--- config.mk ---
export PLATFORM = ihp-sg13g2
export DESIGN_NAME = ws2812_chain_driver_flat
export DESIGN_NICKNAME = d
export VERILOG_FILES = /design/src/rtl/ws2812_chain_driver_pkg.sv /design/src/rtl/ws2812_chain_driver_if.sv /design/src/rtl/ws2812_bit_encoder.sv /design/src/rtl/ws2812_chain_driver.sv /design/src/flat_wrapper.sv
export SDC_FILE = /design/constraint.sdc
export NUM_CORES = 1
export LEC_CHECK = 0
export ABC_CLOCK_PERIOD_IN_PS = 6600
export BUFFER_PORTS_ARGS = -buffer_cell sg13g2_buf_1
export CORE_AREA = 20 20 154 157
export DETAILED_ROUTE_END_ITERATION = 12
export DIE_AREA = 0 0 174 177
export PLACE_DENSITY_LB_ADDON = 0.25
export SLEW_MARGIN = 20
export SYNTH_ARGS = -nofsm -noshare
export SYNTH_HDL_FRONTEND = slang
export SYNTH_SLANG_ARGS = --single-unit
export TNS_END_PERCENT = 100
--- constraint.sdc ---
create_clock -name i_clk -period 6.6 [get_ports i_clk]
set_clock_uncertainty 0.2 [all_clocks]
set_input_delay 1.32 -clock i_clk [delete_from_list [all_inputs] [get_ports i_clk]]
set_output_delay 1.32 -clock i_clk [all_outputs]
set_load 0.005 [all_outputs]
--- src/rtl/ws2812_chain_driver_pkg.sv ---
// Shared definitions for the WS2812 chain driver: state encoding, pixel width and
// default 100 MHz bit timing.
package ws2812_chain_driver_pkg;

  localparam int PIXEL_W      = 24;
  localparam int DEF_NUM_LEDS = 2;
  localparam int DEF_T0H_CYC  = 35;
  localparam int DEF_T0L_CYC  = 80;
  localparam int DEF_T1H_CYC  = 70;
  localparam int DEF_T1L_CYC  = 60;
  localparam int DEF_RET_CYC  = 5000;

  typedef enum logic [2:0] {
    ST_IDLE  = 3'd0,
    ST_FETCH = 3'd1,
    ST_HIGH  = 3'd2,
    ST_LOW   = 3'd3,
    ST_LATCH = 3'd4
  } state_e;

  function automatic int max5(input int a, input int b, input int c, input int d, input int e);
    int m;
    m = a;
    if (b > m) m = b;
    if (c > m) m = c;
    if (d > m) m = d;
    if (e > m) m = e;
    return m;
  endfunction

endpackage

--- src/rtl/ws2812_chain_driver_if.sv ---
// Pixel stream and serial/status bundle between a pixel source (master) and the
// chain driver (slave).
interface ws2812_chain_driver_if;

  logic                                        i_start;
  logic [ws2812_chain_driver_pkg::PIXEL_W-1:0] i_pixel;
  logic                                        i_pixel_valid;
  logic                                        o_pixel_ready;
  logic                                        o_serial;
  logic                                        o_busy;
  logic                                        o_done;
  logic                                        o_underrun;

  modport master (
    output i_start, i_pixel, i_pixel_valid,
    input  o_pixel_ready, o_serial, o_busy, o_done, o_underrun
  );

  modport slave (
    input  i_start, i_pixel, i_pixel_valid,
    output o_pixel_ready, o_serial, o_busy, o_done, o_underrun
  );

endinterface

--- src/rtl/ws2812_bit_encoder.sv ---
// Times one WS2812 bit: a go strobe starts the HIGH phase, then the LOW phase follows.
// o_high_done / o_bit_done mark the last cycle of each phase; a go on that cycle chains seamlessly.
module ws2812_bit_encoder
  import ws2812_chain_driver_pkg::*;
#(
  parameter int T0H_CYC = DEF_T0H_CYC,
  parameter int T0L_CYC = DEF_T0L_CYC,
  parameter int T1H_CYC = DEF_T1H_CYC,
  parameter int T1L_CYC = DEF_T1L_CYC,
  parameter int CNT_W   = 8
) (
  input  logic i_clk,
  input  logic i_rst,
  input  logic i_go,
  input  logic i_bit,
  output logic o_high_done,
  output logic o_bit_done
);

  localparam logic [CNT_W-1:0] H0_LAST = CNT_W'(T0H_CYC - 1);
  localparam logic [CNT_W-1:0] L0_LAST = CNT_W'(T0L_CYC - 1);
  localparam logic [CNT_W-1:0] H1_LAST = CNT_W'(T1H_CYC - 1);
  localparam logic [CNT_W-1:0] L1_LAST = CNT_W'(T1L_CYC - 1);

  logic             act_q, act_d;
  logic             low_q, low_d;
  logic             bit_q, bit_d;
  logic [CNT_W-1:0] cnt_q, cnt_d;

  always_ff @(posedge i_clk or posedge i_rst) begin
    if (i_rst) begin
      act_q <= 1'b0;
      low_q <= 1'b0;
      bit_q <= 1'b0;
      cnt_q <= '0;
    end else begin
      act_q <= act_d;
      low_q <= low_d;
      bit_q <= bit_d;
      cnt_q <= cnt_d;
    end
  end

  always_comb begin
    act_d = act_q;
    low_d = low_q;
    bit_d = bit_q;
    cnt_d = cnt_q;
    if (i_go) begin
      act_d = 1'b1;
      low_d = 1'b0;
      bit_d = i_bit;
      cnt_d = i_bit ? H1_LAST : H0_LAST;
    end else if (act_q) begin
      if (cnt_q != '0) begin
        cnt_d = cnt_q - CNT_W'(1);
      end else if (!low_q) begin
        low_d = 1'b1;
        cnt_d = bit_q ? L1_LAST : L0_LAST;
      end else begin
        act_d = 1'b0;
      end
    end
  end

  assign o_high_done = act_q & ~low_q & (cnt_q == '0);
  assign o_bit_done  = act_q &  low_q & (cnt_q == '0);

endmodule

--- src/rtl/ws2812_chain_driver.sv ---
// Frame sequencer for a daisy-chained WS2812 string: one-entry pixel buffer, MSB-first
// serializer and post-frame latch period. Reset enters the latch so the chain starts clean.
module ws2812_chain_driver
  import ws2812_chain_driver_pkg::*;
#(
  parameter int NUM_LEDS = DEF_NUM_LEDS,
  parameter int T0H_CYC  = DEF_T0H_CYC,
  parameter int T0L_CYC  = DEF_T0L_CYC,
  parameter int T1H_CYC  = DEF_T1H_CYC,
  parameter int T1L_CYC  = DEF_T1L_CYC,
  parameter int RET_CYC  = DEF_RET_CYC
) (
  input  logic                   i_clk,
  input  logic                   i_rst,
  ws2812_chain_driver_if.slave   bus
);

  localparam int CNT_W = $clog2(max5(T0H_CYC, T0L_CYC, T1H_CYC, T1L_CYC, RET_CYC) + 1);
  localparam int PIX_W = $clog2(NUM_LEDS + 1);
  localparam logic [CNT_W-1:0] RET_LAST = CNT_W'(RET_CYC - 1);
  localparam logic [PIX_W-1:0] PIX_LAST = PIX_W'(NUM_LEDS - 1);

  state_e               state_q, state_d;
  logic [PIXEL_W-1:0]   buf_q, buf_d;
  logic                 full_q, full_d;
  logic [PIXEL_W-2:0]   sh_q, sh_d;
  logic [4:0]           idx_q, idx_d;
  logic [PIX_W-1:0]     pix_q, pix_d;
  logic [CNT_W-1:0]     lat_q, lat_d;
  logic                 serial_q, serial_d;
  logic                 done_q, done_d;
  logic                 unr_q, unr_d;
  logic                 por_q, por_d;

  logic enc_go, enc_bit, high_done, bit_done;
  logic load_px, shift_bit, unr_set, latch_end, start_acc, push, busy;

  ws2812_bit_encoder #(
    .T0H_CYC(T0H_CYC), .T0L_CYC(T0L_CYC),
    .T1H_CYC(T1H_CYC), .T1L_CYC(T1L_CYC),
    .CNT_W  (CNT_W)
  ) u_enc (
    .i_clk      (i_clk),
    .i_rst      (i_rst),
    .i_go       (enc_go),
    .i_bit      (enc_bit),
    .o_high_done(high_done),
    .o_bit_done (bit_done)
  );

  always_ff @(posedge i_clk or posedge i_rst) begin
    if (i_rst) state_q <= ST_LATCH;
    else       state_q <= state_d;
  end

  always_comb begin
    state_d = state_q;
    unique case (state_q)
      ST_IDLE:  if (bus.i_start) state_d = ST_FETCH;
      ST_FETCH: if (full_q) state_d = ST_HIGH;
      ST_HIGH:  if (high_done) state_d = ST_LOW;
      ST_LOW: begin
        if (bit_done) begin
          if (idx_q != 5'd0)         state_d = ST_HIGH;
          else if (pix_q == PIX_LAST) state_d = ST_LATCH;
          else if (full_q)            state_d = ST_HIGH;
          else                        state_d = ST_LATCH;
        end
      end
      ST_LATCH: if (lat_q == RET_LAST) state_d = ST_IDLE;
      default:  state_d = ST_LATCH;
    endcase
  end

  // Pixel loads happen either from FETCH or back-to-back at the end of a pixel's last bit.
  always_comb begin
    busy      = (state_q != ST_IDLE);
    start_acc = (state_q == ST_IDLE) & bus.i_start;
    load_px   = ((state_q == ST_FETCH) & full_q) |
                ((state_q == ST_LOW) & bit_done & (idx_q == 5'd0) & (pix_q != PIX_LAST) & full_q);
    shift_bit = (state_q == ST_LOW) & bit_done & (idx_q != 5'd0);
    unr_set   = (state_q == ST_LOW) & bit_done & (idx_q == 5'd0) & (pix_q != PIX_LAST) & ~full_q;
    latch_end = (state_q == ST_LATCH) & (lat_q == RET_LAST);
    enc_go    = load_px | shift_bit;
    enc_bit   = load_px ? buf_q[PIXEL_W-1] : sh_q[PIXEL_W-2];
    push      = bus.i_pixel_valid & ~full_q & busy;
  end

  always_comb begin
    buf_d    = buf_q;
    full_d   = full_q;
    sh_d     = sh_q;
    idx_d    = idx_q;
    pix_d    = pix_q;
    unr_d    = unr_q;
    por_d    = por_q;
    lat_d    = '0;
    serial_d = (state_d == ST_HIGH);
    done_d   = latch_end & ~por_q;
    if (push) begin
      buf_d  = bus.i_pixel;
      full_d = 1'b1;
    end
    if (load_px) begin
      full_d = 1'b0;
      sh_d   = buf_q[PIXEL_W-2:0];
      idx_d  = 5'd23;
      if (state_q == ST_LOW) pix_d = pix_q + PIX_W'(1);
    end else if (shift_bit) begin
      sh_d  = {sh_q[PIXEL_W-3:0], 1'b0};
      idx_d = idx_q - 5'd1;
    end
    if (start_acc) begin
      pix_d = '0;
      unr_d = 1'b0;
    end
    if (unr_set) unr_d = 1'b1;
    if ((state_q == ST_LATCH) && !latch_end) lat_d = lat_q + CNT_W'(1);
    if (latch_end) por_d = 1'b0;
  end

  always_ff @(posedge i_clk or posedge i_rst) begin
    if (i_rst) begin
      buf_q    <= '0;
      full_q   <= 1'b0;
      sh_q     <= '0;
      idx_q    <= '0;
      pix_q    <= '0;
      lat_q    <= '0;
      serial_q <= 1'b0;
      done_q   <= 1'b0;
      unr_q    <= 1'b0;
      por_q    <= 1'b1;
    end else begin
      buf_q    <= buf_d;
      full_q   <= full_d;
      sh_q     <= sh_d;
      idx_q    <= idx_d;
      pix_q    <= pix_d;
      lat_q    <= lat_d;
      serial_q <= serial_d;
      done_q   <= done_d;
      unr_q    <= unr_d;
      por_q    <= por_d;
    end
  end

  assign bus.o_pixel_ready = ~full_q & busy;
  assign bus.o_serial      = serial_q;
  assign bus.o_busy        = busy;
  assign bus.o_done        = done_q;
  assign bus.o_underrun    = unr_q;

endmodule

--- src/flat_wrapper.sv ---
// flat-port wrapper written by rule: the top's interface ports become plain ports
module ws2812_chain_driver_flat import ws2812_chain_driver_pkg::*;
#(
  parameter int NUM_LEDS = DEF_NUM_LEDS,
  parameter int T0H_CYC  = DEF_T0H_CYC,
  parameter int T0L_CYC  = DEF_T0L_CYC,
  parameter int T1H_CYC  = DEF_T1H_CYC,
  parameter int T1L_CYC  = DEF_T1L_CYC,
  parameter int RET_CYC  = DEF_RET_CYC
)
  (i_clk, i_rst, bus_i_start, bus_i_pixel, bus_i_pixel_valid, bus_o_pixel_ready, bus_o_serial, bus_o_busy, bus_o_done, bus_o_underrun);
  ws2812_chain_driver_if bus_i ();
  input  logic i_clk;
  input  logic i_rst;
  input wire logic [$bits(bus_i.i_start)-1:0] bus_i_start;
  input wire logic [$bits(bus_i.i_pixel)-1:0] bus_i_pixel;
  input wire logic [$bits(bus_i.i_pixel_valid)-1:0] bus_i_pixel_valid;
  output wire logic [$bits(bus_i.o_pixel_ready)-1:0] bus_o_pixel_ready;
  output wire logic [$bits(bus_i.o_serial)-1:0] bus_o_serial;
  output wire logic [$bits(bus_i.o_busy)-1:0] bus_o_busy;
  output wire logic [$bits(bus_i.o_done)-1:0] bus_o_done;
  output wire logic [$bits(bus_i.o_underrun)-1:0] bus_o_underrun;
  assign bus_i.i_start = bus_i_start;
  assign bus_i.i_pixel = bus_i_pixel;
  assign bus_i.i_pixel_valid = bus_i_pixel_valid;
  assign bus_o_pixel_ready = bus_i.o_pixel_ready;
  assign bus_o_serial = bus_i.o_serial;
  assign bus_o_busy = bus_i.o_busy;
  assign bus_o_done = bus_i.o_done;
  assign bus_o_underrun = bus_i.o_underrun;
  ws2812_chain_driver #(.NUM_LEDS(NUM_LEDS), .T0H_CYC(T0H_CYC), .T0L_CYC(T0L_CYC), .T1H_CYC(T1H_CYC), .T1L_CYC(T1L_CYC), .RET_CYC(RET_CYC)) u_core (.i_clk(i_clk), .i_rst(i_rst), .bus(bus_i));
endmodule
Word level (Yosys, flattened, before mapping)
Cells that the tools add are included.
{"block": "op_classes", "n_addsub": 4, "eq_ne": 10, "muxes": 35, "bitwise": 22, "n_reduce_logical": 17}
{"cell": "13-bit 2-to-1 mux", "count": 5}
{"cell": "23-bit 2-to-1 mux", "count": 2}
{"cell": "3-bit 2-to-1 mux", "count": 8}
{"cell": "1-bit bitwise AND", "count": 17}
{"cell": "3-bit one-hot mux with 5 select lines", "count": 1}
{"cell": "7-bit 2-to-1 mux", "count": 2}
{"cell": "13-bit by 1-bit adder with 13-bit output, second input constant", "count": 1}
{"cell": "13-bit equality test, second input constant", "count": 1}
{"cell": "13-bit logical NOT", "count": 1}
{"cell": "13-bit nonzero test", "count": 1}
{"cell": "13-bit by 1-bit subtractor with 13-bit output, second input constant", "count": 1}
{"cell": "1-bit 2-to-1 mux", "count": 12}
{"cell": "2-bit nonzero test", "count": 6}
{"cell": "5-bit 2-to-1 mux", "count": 2}
{"cell": "3-bit by 2-bit equality test with 1-bit output, second input constant", "count": 3}
{"cell": "2-bit 2-to-1 mux", "count": 3}
{"cell": "2-bit AND reduction", "count": 3}
{"cell": "5-bit logical NOT", "count": 1}
{"cell": "5-bit nonzero test", "count": 1}
{"cell": "5-bit by 1-bit subtractor with 5-bit output, second input constant", "count": 1}
{"cell": "2-bit by 1-bit inequality test with 1-bit output, second input constant", "count": 2}
{"cell": "3-bit by 1-bit equality test with 1-bit output, second input constant", "count": 1}
{"cell": "3-bit equality test, second input constant", "count": 1}
{"cell": "3-bit logical NOT", "count": 1}
{"cell": "8 further kinds", "count": 11}
{"block": "totals", "reg_bits": 91, "input_bits": 28, "out_inout_bits": 5, "word_cells": 103}

Depth between registers and ports, before layout
Gate-level depths: netlist of the first run.
{"block": "logic_depth", "ltp_word": 10, "ltp_mapped": 9}

Cells and area by module
From an unflattened synthesis of the first run, not the netlist that was laid out.
{"block": "unflattened", "hier_cells": 441, "hier_area_um2": 7936.0}
{"module": "ws2812_chain_driver", "instances": 1, "cells_per_inst": 334, "area_per_inst_um2": 6308.6}
{"module": "ws2812_bit_encoder", "instances": 1, "cells_per_inst": 107, "area_per_inst_um2": 1627.4}

Worst setup path after synthesis of the first run
No wires, ideal clock.
{"block": "synth_path", "path_kind": "in2reg", "from": "input port bus_i_pixel_valid", "to": "register u_core.buf_q[23]", "arrival_time_ns": 1.901, "setup_slack_ns": 4.377, "cell_stages": 4, "cell_sequence": "nand2_1 buf_1 buf_1 mux2_1"}
{"block": "synth_between", "elab_chain_len": 2}
{"element": "from (decl)", "line_no": "flat_wrapper.sv:17", "text": "input wire logic [$bits(bus_i.i_pixel_valid)-1:0] bus_i_pixel_valid;"}
{"element": "1-bit bitwise AND (2 in series)", "line_no": "ws2812_chain_driver.sv:86", "text": "push = bus.i_pixel_valid & ~full_q & busy;"}
{"element": "to (signal assigned)", "line_no": "ws2812_chain_driver.sv:135", "text": "buf_q <= buf_d;"}
{"element": "to (decl)", "line_no": "ws2812_chain_driver.sv:24", "text": "logic [PIXEL_W-1:0] buf_q, buf_d;"}
Every way passes these cells.
A chain may end at the register's enable or synchronous reset.

Worst setup path after layout of the first run
{"block": "layout_path", "from": "register u_core.state_q[1]", "to": "output port bus_o_pixel_ready"}
{"block": "layout_between", "elab_chain_len": 2}
{"element": "from (decl)", "line_no": "ws2812_chain_driver.sv:23", "text": "state_e state_q, state_d;"}
{"element": "from (signal assigned)", "line_no": "ws2812_chain_driver.sv:53", "text": "else state_q <= state_d;"}
{"element": "3-bit nonzero test", "line_no": "ws2812_chain_driver.sv:77", "text": "busy = (state_q != ST_IDLE);"}
{"element": "1-bit bitwise AND", "line_no": "ws2812_chain_driver.sv:148", "text": "assign bus.o_pixel_ready = ~full_q & busy;"}
{"element": "to (decl)", "line_no": "flat_wrapper.sv:18", "text": "output wire logic [$bits(bus_i.o_pixel_ready)-1:0] bus_o_pixel_ready;"}
Every way passes these cells.

==> run summary, run 1 <==
height of the die: 177 um
final number of hold-violating endpoints: 0
path class of the lowest-slack min-delay path: reg2reg
number of placement rows: 35
Sequential Power Share: 69.3%
clock tree from TritonCTS: built
Sw Share: 13.39%
gp weighted congestion: 0.5160
per-cell via count in the routed design: 6.323
antenna violations before repair: 0
Yosys cell types: 30
grt Metal3 use: 8.516%
crit end category: output port
IO buf count: 32
Root Driver: sg13g2_buf_4
Post-CTS Setup Repair Bufs: 0
DRC violation count after routing: 0
outcome: finished, violations left
final critical delay including setup and external delays: 2596 ps
clock slew at reported path FFs: 30 ps
Required @ worst endpoint: 5080 ps
core area: 17650 um2
failing checks: fanout limit
WL/cell: 24.75 um
GR Metal4 Demand/Resource: 0.1195%
maximum number of pins on one net before global-route repair: 17
Mapped Cells: 391
Layout Nets: 480
number of gates resized after cts: 0
max capacitance violation total: 0
Internal Pwr Total: 956.3 uW
startpoint type of the worst setup path: flip-flop
number of tap cells inserted: 0
worst endpoint data arrival time: 1080 ps
Die Wd: 174 um
leading cell type by number of instances after synthesis: sg13g2_dfrbpq_1
Yosys Warn Count: 1
worst hold-check slack: 69.48 ps
combinational cell fraction of total power: 1.9%
remaining global-route overflow: 0
number of DRC violations after detailed-routing iteration 0: 99
Syn Area/Cell: 20.26 um2
fraction of post-synthesis cell area in the top cell type by area: 56.28%
global-route usage over all layers: 5.343%
sequential fraction of the synthesis area: 56.28%
global-route wire length before repair: 18.91 mm
Setup-failing EPs final: 0
Relative slew margins: 82.32%
Synthesized Nets: 419
pin slew with the least headroom to its limit: 443.2 ps
level count of the clock H-tree: 4
Metal2 global-route usage: 13.34%
detailed-routing iteration count for the pre-antenna-repair pass: 4
hold-fix buffers at CTS: 0
Yosys reg bits: 91
LEAKAGE: 610.5 nW
clock sink total: 91
cell types with the highest counts after synthesis: sg13g2_dfrbpq_1 (91), sg13g2_mux2_1 (70), sg13g2_nor2_1 (29), sg13g2_nand2_1 (25), sg13g2_a21oi_1 (22)
Max Freq: 0.3852 GHz
Clk pwr share: 28.8%
detailed-route via count: 2877
net load switching power: 147.9 uW
PD cells: 128.4 nW/um2
portion of the clock cycle consumed by the worst path in the final layout: 39.34%
max-slew violation count: 0
Top FF cell, synth: sg13g2_dfrbpq_1
number of buffers inserted during clock tree synthesis: 17
Overall Power: 1.105 mW
fraction of layout instances using a drive strength above 1: 5.275%
final wirelength: 11.26 mm
die footprint: 30800 um2
cell type contributing the most total cell area after synthesis: sg13g2_dfrbpq_1
starting utilization of the core area: 44.87%
half-perimeter wire length of the detailed placement result: 8.617 mm
unrepaired setup endpoints after global routing: false
n_diodes: 0
Clock Tree Buf Depth: 2
via count of the first global-routing pass: 3100
crit path kind: reg2out
area grow syn2layout: 8.635%
Crit Path Max Fanout: 7
Peak supply drop: 1.736 mV
top-level I/O count: 33
Skew-Pair Late Insertion Delay: 330 ps
number of max-fanout violations in the final report: 1
most used routing layer: Metal2
residual antenna-violating net count after detailed routing: 0
Mapped Area: 7922 um2
cells taking the most area after synthesis: sg13g2_dfrbpq_1 (56%), sg13g2_mux2_1 (16%), sg13g2_nor2_1 (2.7%)
Total Negative Setup Slacks: 0 ps
flip-flops by register name, summed over array words and instances, names as in the netlist:
name	flops
u_core.idx_q	5
u_core.full_q	1
u_core.por_q	1
u_core.bus.o_done	1
u_core.u_enc.bit_q	1
u_core.state_q	3
u_core.u_enc.cnt_q	13
u_core.bus.o_serial	1
u_core.u_enc.act_q	1
u_core.bus.o_underrun	1
u_core.pix_q	2
u_core.u_enc.low_q	1
u_core.sh_q	23
u_core.buf_q	24
u_core.lat_q	13
through the flow:
step                      util (%)  setup WS [ps]  cell area [um2]  cells
after floorplan                  -           3301             7922    391
after global placement       46.37           3918             8187    433
after detailed placement     46.37           3887             8187    433
after CTS                    48.75           3983             8606    455
after global routing         48.75           3890             8606    455
final                        48.75           4004             8606    455
worst max-delay path, cell delays in order, from the launching register on:
cell	delay (ps)
sg13g2_dfrbpq_1	190
sg13g2_buf_1	130
sg13g2_nor2_1	190
sg13g2_a21oi_1	130
sg13g2_buf_1	100
layout make-up:
class / count / area, um2
Inverter: 17 / 92.53
Timing Repair Buffer: 65 / 471.7
Multi-Input combinational cell: 260 / 3164
Clock buffer: 17 / 391.9
Fill cell: 1006 / 9048
Clock inverter: 5 / 27.22
Sequential cell: 91 / 4458
layer usage:
metal	part of all wire [%]	routed length, um	vias to the layer above
Metal1	-	-	1560
Metal2	51	5793	1272
Metal3	46	5199	45
Metal4	2.4	269	0
Metal5	0	0	-
placed cells by master (no fill, tap or decap), types with 2 or more instances in the layout:
cell type        count
sg13g2_nor3_1       12
sg13g2_and3_1        3
sg13g2_and4_1        6
sg13g2_a21oi_1      22
sg13g2_nand2b_1      5
sg13g2_xor2_1        9
sg13g2_or3_1         2
sg13g2_mux2_1       70
sg13g2_or2_1         2
sg13g2_nor2_1       29
sg13g2_buf_1        65
sg13g2_xnor2_1       6
sg13g2_a22oi_1       3
sg13g2_inv_1        22
sg13g2_dfrbpq_1     91
sg13g2_o21ai_1      19
sg13g2_nor4_1        4
sg13g2_nand3_1       9
sg13g2_buf_8        16
sg13g2_a21o_1        4
sg13g2_nand3b_1      3
sg13g2_nand2_1      25
sg13g2_and2_1        7
sg13g2_nand4_1       5
sg13g2_nor4_2        6
sg13g2_nor2b_1       6
kinds of logic (layout without fill, tap and decap cells):
group	count (synthesis)	in the layout	synth area share, %
AO/OA/AOI/OAI	49	49	5.931
flip-flops	91	91	56.28
AND/OR/NAND/NOR	126	126	15.23
buffers and inverters	40	104	3.779
multiplexers	70	70	16.03
XOR/XNOR	15	15	2.749
final timing paths:
check,start,cells past startpoint,end,slack [ps]
hold reg to reg,u_core.pix_q[1],2,u_core.pix_q[1],70
setup reg to reg,u_core.idx_q[0],8,u_core.sh_q[2],4200
min in group asynchronous,i_rst,2,u_core.lat_q[9],1100
hold / removal,u_core.pix_q[1],2,u_core.pix_q[1],70
max in group asynchronous,i_rst,6,u_core.u_enc.cnt_q[10],4260
setup / recovery,u_core.state_q[1],4,bus_o_pixel_ready,4000
power groups by stage:
| stage | Combinational, mW | Clock (mW) | Sequential, mW |
|---|---|---|---|
| floorplan | 0.0137 | 0 | 0.774 |
| global placement | 0.0212 | 0 | 0.774 |
| detailed placement | 0.0214 | 0 | 0.774 |
| CTS | 0.0215 | 0.326 | 0.766 |
| global route | 0.0240 | 0.344 | 0.767 |
| finish | 0.0210 | 0.318 | 0.766 |
Note: power is estimated with default switching activity, not from simulation.
==> run 2, diff against run 1 <==
Settings changed: ABC_CLOCK_PERIOD_IN_PS 6600 to 2100.
Clock period 6.6 ns to 2.1 ns, I/O delays scaled along.
==> run 2 against run 1 <==
The flow still finishes with violations (fanout limit). Sequential share of layout area is 0.33 points lower. Global-route usage increased by 0.17 points. Non-clock buffer count rose by 6. Cell area increased by 0.63%. Count of clock-buffer cells in the layout stayed put. Total power grew to 3.2 times the previous value. Hold slack worse by 9.3 ps. Utilization is 0.31 points higher. Sequential power grew to 3.1 times the previous value. Clock power rose to 3.2 times the previous value. Via count grew 3.8%. Die area did not move. Largest power group unchanged. Highest routed layer is now Metal5.
==> run summary, run 2 (synthesis gave the netlist of run 1 again) <==
WL/cell: 25.38 um
starting utilization of the core area: 44.87%
area used by multi-input combinational logic: 3164 um2
per-cell via count in the routed design: 6.475
detailed-routing iteration count for the pre-antenna-repair pass: 4
clock slew at reported path FFs: 40 ps
worst hold-check slack: 60.17 ps
number of tap cells inserted: 0
Peak supply drop: 3.594 mV
number of gates resized after cts: 0
Die Wd: 174 um
global-route usage over all layers: 5.510%
Setup-failing EPs final: 0
final number of hold-violating endpoints: 0
worst flop-to-flop path startpoint: u_core.idx_q[0]
worst endpoint data arrival time: 1960 ps
antenna violations before repair: 0
max-slew violation count: 0
top library cells by usage in the layout, fill and taps aside: sg13g2_dfrbpq_1 (91), sg13g2_mux2_1 (70), sg13g2_buf_1 (66)
number of DRC violations after detailed-routing iteration 0: 107
Required @ worst endpoint: 2100 ps
largest registers in the final layout: u_core.buf_q (24), u_core.sh_q (23)
Root Driver: sg13g2_buf_4
fraction of layout instances using a drive strength above 1: 6.508%
final wirelength: 11.70 mm
number of max-fanout violations in the final report: 1
core area: 17650 um2
height of the die: 177 um
Max Freq: 0.5100 GHz
Largest Register: u_core.buf_q
LEAKAGE: 614.3 nW
Skew-Pair Late Insertion Delay: 340 ps
critical register-to-register path endpoint: u_core.u_enc.cnt_q[9]
portion of the clock cycle consumed by the worst path in the final layout: 93.38%
Clock Tree Buf Depth: 2
via count of the first global-routing pass: 3185
most common cell after layout, fill and taps aside: sg13g2_dfrbpq_1
dpl cells: 439
top-level I/O count: 33
Metal2 routed wirelength after detailed routing: 5.774 mm
crit path kind: reg2reg
sequential cell area: 4458 um2
global-route wire length before repair: 19.46 mm
worst reg2reg setup slack: 140 ps
path class of the lowest-slack min-delay path: in2reg
clock sink total: 91
unrepaired setup endpoints after global routing: false
fillers: 975
pin slew with the least headroom to its limit: 477.0 ps
DR WL Metal4: 376 um
max capacitance violation total: 0
Total Negative Setup Slacks: 0 ps
maximum number of pins on one net before global-route repair: 17
DRC violation count after routing: 0
half-perimeter wire length of the detailed placement result: 8.718 mm
die footprint: 30800 um2
final critical delay including setup and external delays: 1961 ps
number of placement rows: 35
Crit Path Max Fanout: 6
critical path launch point: u_core.idx_q[0]
Metal3 routed WL: 5.494 mm
worst reg2reg path depth: 7
gp weighted congestion: 0.5139
critical path capture point: u_core.u_enc.cnt_q[9]
residual antenna-violating net count after detailed routing: 0
clock tree from TritonCTS: built
level count of the clock H-tree: 4
failing checks: fanout limit
number of buffers inserted during clock tree synthesis: 17
n_diodes: 0
detailed-route via count: 2985
outcome: finished, violations left
Relative slew margins: 80.98%
Overall Power: 3.488 mW
IO buf count: 32
Largest register FFs: 24
area grow syn2layout: 9.322%
remaining global-route overflow: 0
PD cells: 402.8 nW/um2
crit end category: flip-flop
Cell Count, Final, Fillers Out: 461
hold-fix buffers at CTS: 0
Post-CTS Setup Repair Bufs: 0
startpoint type of the worst setup path: flip-flop
Layout Nets: 486
-- run 2: changes by cell type in the layout (fill, tap and decap cells not counted), sizes merged --
cell	change
buf	+6
-- run 2: per-stage QoR --
step                      util, %  cell area (um2)  worst slack [ps]
after floorplan                 -             7923             477.9
after global placement      46.68             8241             149.6
after detailed placement    46.68             8241             177.3
after CTS                   49.05             8660             142.4
after global routing        49.05             8660             20.26
final                       49.05             8660             139.1
-- run 2: worst min path at each step --
| stage | startpoint | endpoint | slack (ps) | cells after the start |
|---|---|---|---|---|
| after detailed placement | u_core.pix_q[1] | u_core.pix_q[1] | 60 | 2 |
| after floorplan | u_core.pix_q[1] | u_core.pix_q[1] | 50 | 2 |
| after CTS | bus_i_pixel[12] | u_core.buf_q[12] | 40 | 2 |
| after global placement | u_core.pix_q[1] | u_core.pix_q[1] | 60 | 2 |
| final | bus_i_pixel[10] | u_core.buf_q[10] | 60 | 2 |
| after global routing | bus_i_pixel[10] | u_core.buf_q[10] | 10 | 2 |
-- run 2: layout make-up --
cell class | instances | share of cell area [%]
flip-flops and latches | 91 | 51.48
clock inverters | 5 | 0.3143
repair buffers | 71 | 6.055
multi-input cells | 260 | 36.54
clock buffers | 17 | 4.525
inverters | 17 | 1.089
-- run 2: worst max-delay path, stage by stage (launching register included) --
cell and delay (ps):
sg13g2_dfrbpq_1 220, sg13g2_nor4_2 200, sg13g2_nand2_1 220, sg13g2_and3_1 180, sg13g2_nor4_1 410, sg13g2_buf_2 220, sg13g2_a21oi_1 50, sg13g2_o21ai_1 120
-- run 2: per-layer routing --
metal / vias up / GRT usage, % / share of wire (%)
Metal4: 6 / 0.04482 / 3.2
Metal3: 81 / 9.163 / 47
Metal2: 1327 / 13.33 / 49
Metal5: - / 0 / 0.47
Metal1: 1571 / - / -
-- run 2: power by group --
part	internal [mW]	total (mW)	switching [mW]
Combinational	0.0350	0.0675	0.0325
Sequential	2.39	2.41	0.0171
Clock	0.582	1.01	0.431
Total	3.01	3.49	0.481
==> run 3, diff against run 2 <==
Settings changed: RECOVER_POWER set to 25.
==> run 3 against run 2 <==
The flow still finishes with violations (fanout limit). Combinational power is essentially flat. Sequential share of layout area is essentially flat. Total power is essentially flat. Sequential power is essentially flat. Setup slack is the same.
==> run summary, run 3 (synthesis gave the netlist of run 1 again) <==
final wirelength: 11.70 mm
number of placement rows: 35
number of buffers inserted during clock tree synthesis: 17
die footprint: 30800 um2
number of max-fanout violations in the final report: 1
Largest Register: u_core.buf_q
Required @ worst endpoint: 2100 ps
detailed-routing iteration count for the pre-antenna-repair pass: 4
height of the die: 177 um
Max stage delay on crit path: 410 ps
number of buffer and inverter instances along the worst setup path: 1
Skew-Pair Late Insertion Delay: 340 ps
hold-fix buffers at CTS: 0
via count of the first global-routing pass: 3185
Max Freq: 0.5100 GHz
Relative slew margins: 80.98%
Peak supply drop: 3.594 mV
clock tree from TritonCTS: built
unrepaired setup endpoints after global routing: false
starting utilization of the core area: 44.87%
Root Driver: sg13g2_buf_4
crit path kind: reg2reg
largest registers in the final layout: u_core.buf_q (24), u_core.sh_q (23)
gp weighted congestion: 0.5139
Post-CTS Setup Repair Bufs: 0
per-cell via count in the routed design: 6.475
Largest register FFs: 24
remaining global-route overflow: 0
number of tap cells inserted: 0
maximum number of pins on one net before global-route repair: 17
DRC violation count after routing: 0
Crit Path Max Fanout: 6
failing checks: fanout limit
portion of the clock cycle consumed by the worst path in the final layout: 93.38%
antenna violations before repair: 0
Layout Nets: 486
most common cell after layout, fill and taps aside: sg13g2_dfrbpq_1
residual antenna-violating net count after detailed routing: 0
final number of hold-violating endpoints: 0
level count of the clock H-tree: 4
Total Negative Setup Slacks: 0 ps
Crit-path slowest cell: sg13g2_nor4_1
finished layout cell area: 8658 um2
half-perimeter wire length of the detailed placement result: 8.718 mm
max-slew violation count: 0
global-route usage over all layers: 5.510%
fraction of layout instances using a drive strength above 1: 6.291%
top library cells by usage in the layout, fill and taps aside: sg13g2_dfrbpq_1 (91), sg13g2_mux2_1 (70), sg13g2_buf_1 (66)
core area: 17650 um2
path class of the lowest-slack min-delay path: in2reg
LEAKAGE: 614.3 nW
Clock Tree Buf Depth: 2
top-level I/O count: 33
clock sink total: 91
worst endpoint data arrival time: 1960 ps
clock slew at reported path FFs: 40 ps
PD cells: 402.8 nW/um2
Die Wd: 174 um
area of placed instances: 8241 um2
crit end category: flip-flop
Setup-failing EPs final: 0
number of DRC violations after detailed-routing iteration 0: 107
final critical delay including setup and external delays: 1961 ps
detailed-route via count: 2985
delay-heaviest family, CP: simple AND/OR/NAND/NOR gates
pin slew with the least headroom to its limit: 477.0 ps
WL/cell: 25.38 um
global-route wire length before repair: 19.46 mm
n_diodes: 0
area grow syn2layout: 9.299%
number of gates resized after cts: 0
startpoint type of the worst setup path: flip-flop
worst reg2reg setup slack: 140 ps
IO buf count: 32
CP cell instances: nor4_2 > nand2_1 > and3_1 > nor4_1 > buf_2 > a21oi_1 > o21ai_1
max capacitance violation total: 0
outcome: finished, violations left
[run 3: worst register-to-register path, stage delays in order, from the launching register on]
cell and delay, ps:
sg13g2_dfrbpq_1 220, sg13g2_nor4_2 200, sg13g2_nand2_1 220, sg13g2_and3_1 180, sg13g2_nor4_1 410, sg13g2_buf_2 220, sg13g2_a21oi_1 50, sg13g2_o21ai_1 120
[run 3: routing by layer]
metal   routed length (um)  vias up  GRT usage (%)
Metal3                5494       81          9.163
Metal5                  55        -              0
Metal4                 376        6        0.04482
Metal1                   -     1571              -
Metal2                5774     1327          13.33
[run 3: area by class of cell]
cell class	count	area, um2
fill	976	8996
timing repair buffer	71	524.4
clock inverter	5	27.22
inverter	17	92.53
sequential	91	4458
multi-input combinational	260	3164
clock buffer	17	391.9
[run 3: per-stage QoR]
step	power, mW	hold WS, ps	worst slack (ps)	utilization (%)	cells
2_1_floorplan	2.470	46.52	477.9	-	391
3_3_place_gp	2.501	57.24	149.6	46.68	439
3_5_place_dp	2.502	60.30	177.3	46.68	439
4_1_cts	3.522	44.63	142.4	49.05	461
5_1_grt	3.582	11.23	20.26	49.04	461
6_report	3.488	60.17	139.1	49.04	461
[run 3: where the power goes]
part / internal (mW) / switching, mW / total [mW]
Combinational: 0.0349 / 0.0324 / 0.0674
Sequential: 2.39 / 0.0171 / 2.41
Clock: 0.582 / 0.431 / 1.01
[run 3: path summary, 6_finish.rpt]
check                           depth (start not counted)             from               endpoint
max in group asynchronous                               4            i_rst      u_core.state_q[0]
worst min-delay path                                    2  bus_i_pixel[10]       u_core.buf_q[10]
worst max register to register                          7  u_core.idx_q[0]  u_core.u_enc.cnt_q[9]
worst min register to register                          2  u_core.pix_q[1]        u_core.pix_q[1]
worst max-delay path                                    7  u_core.idx_q[0]  u_core.u_enc.cnt_q[9]
min in group asynchronous                               2            i_rst         u_core.sh_q[4]
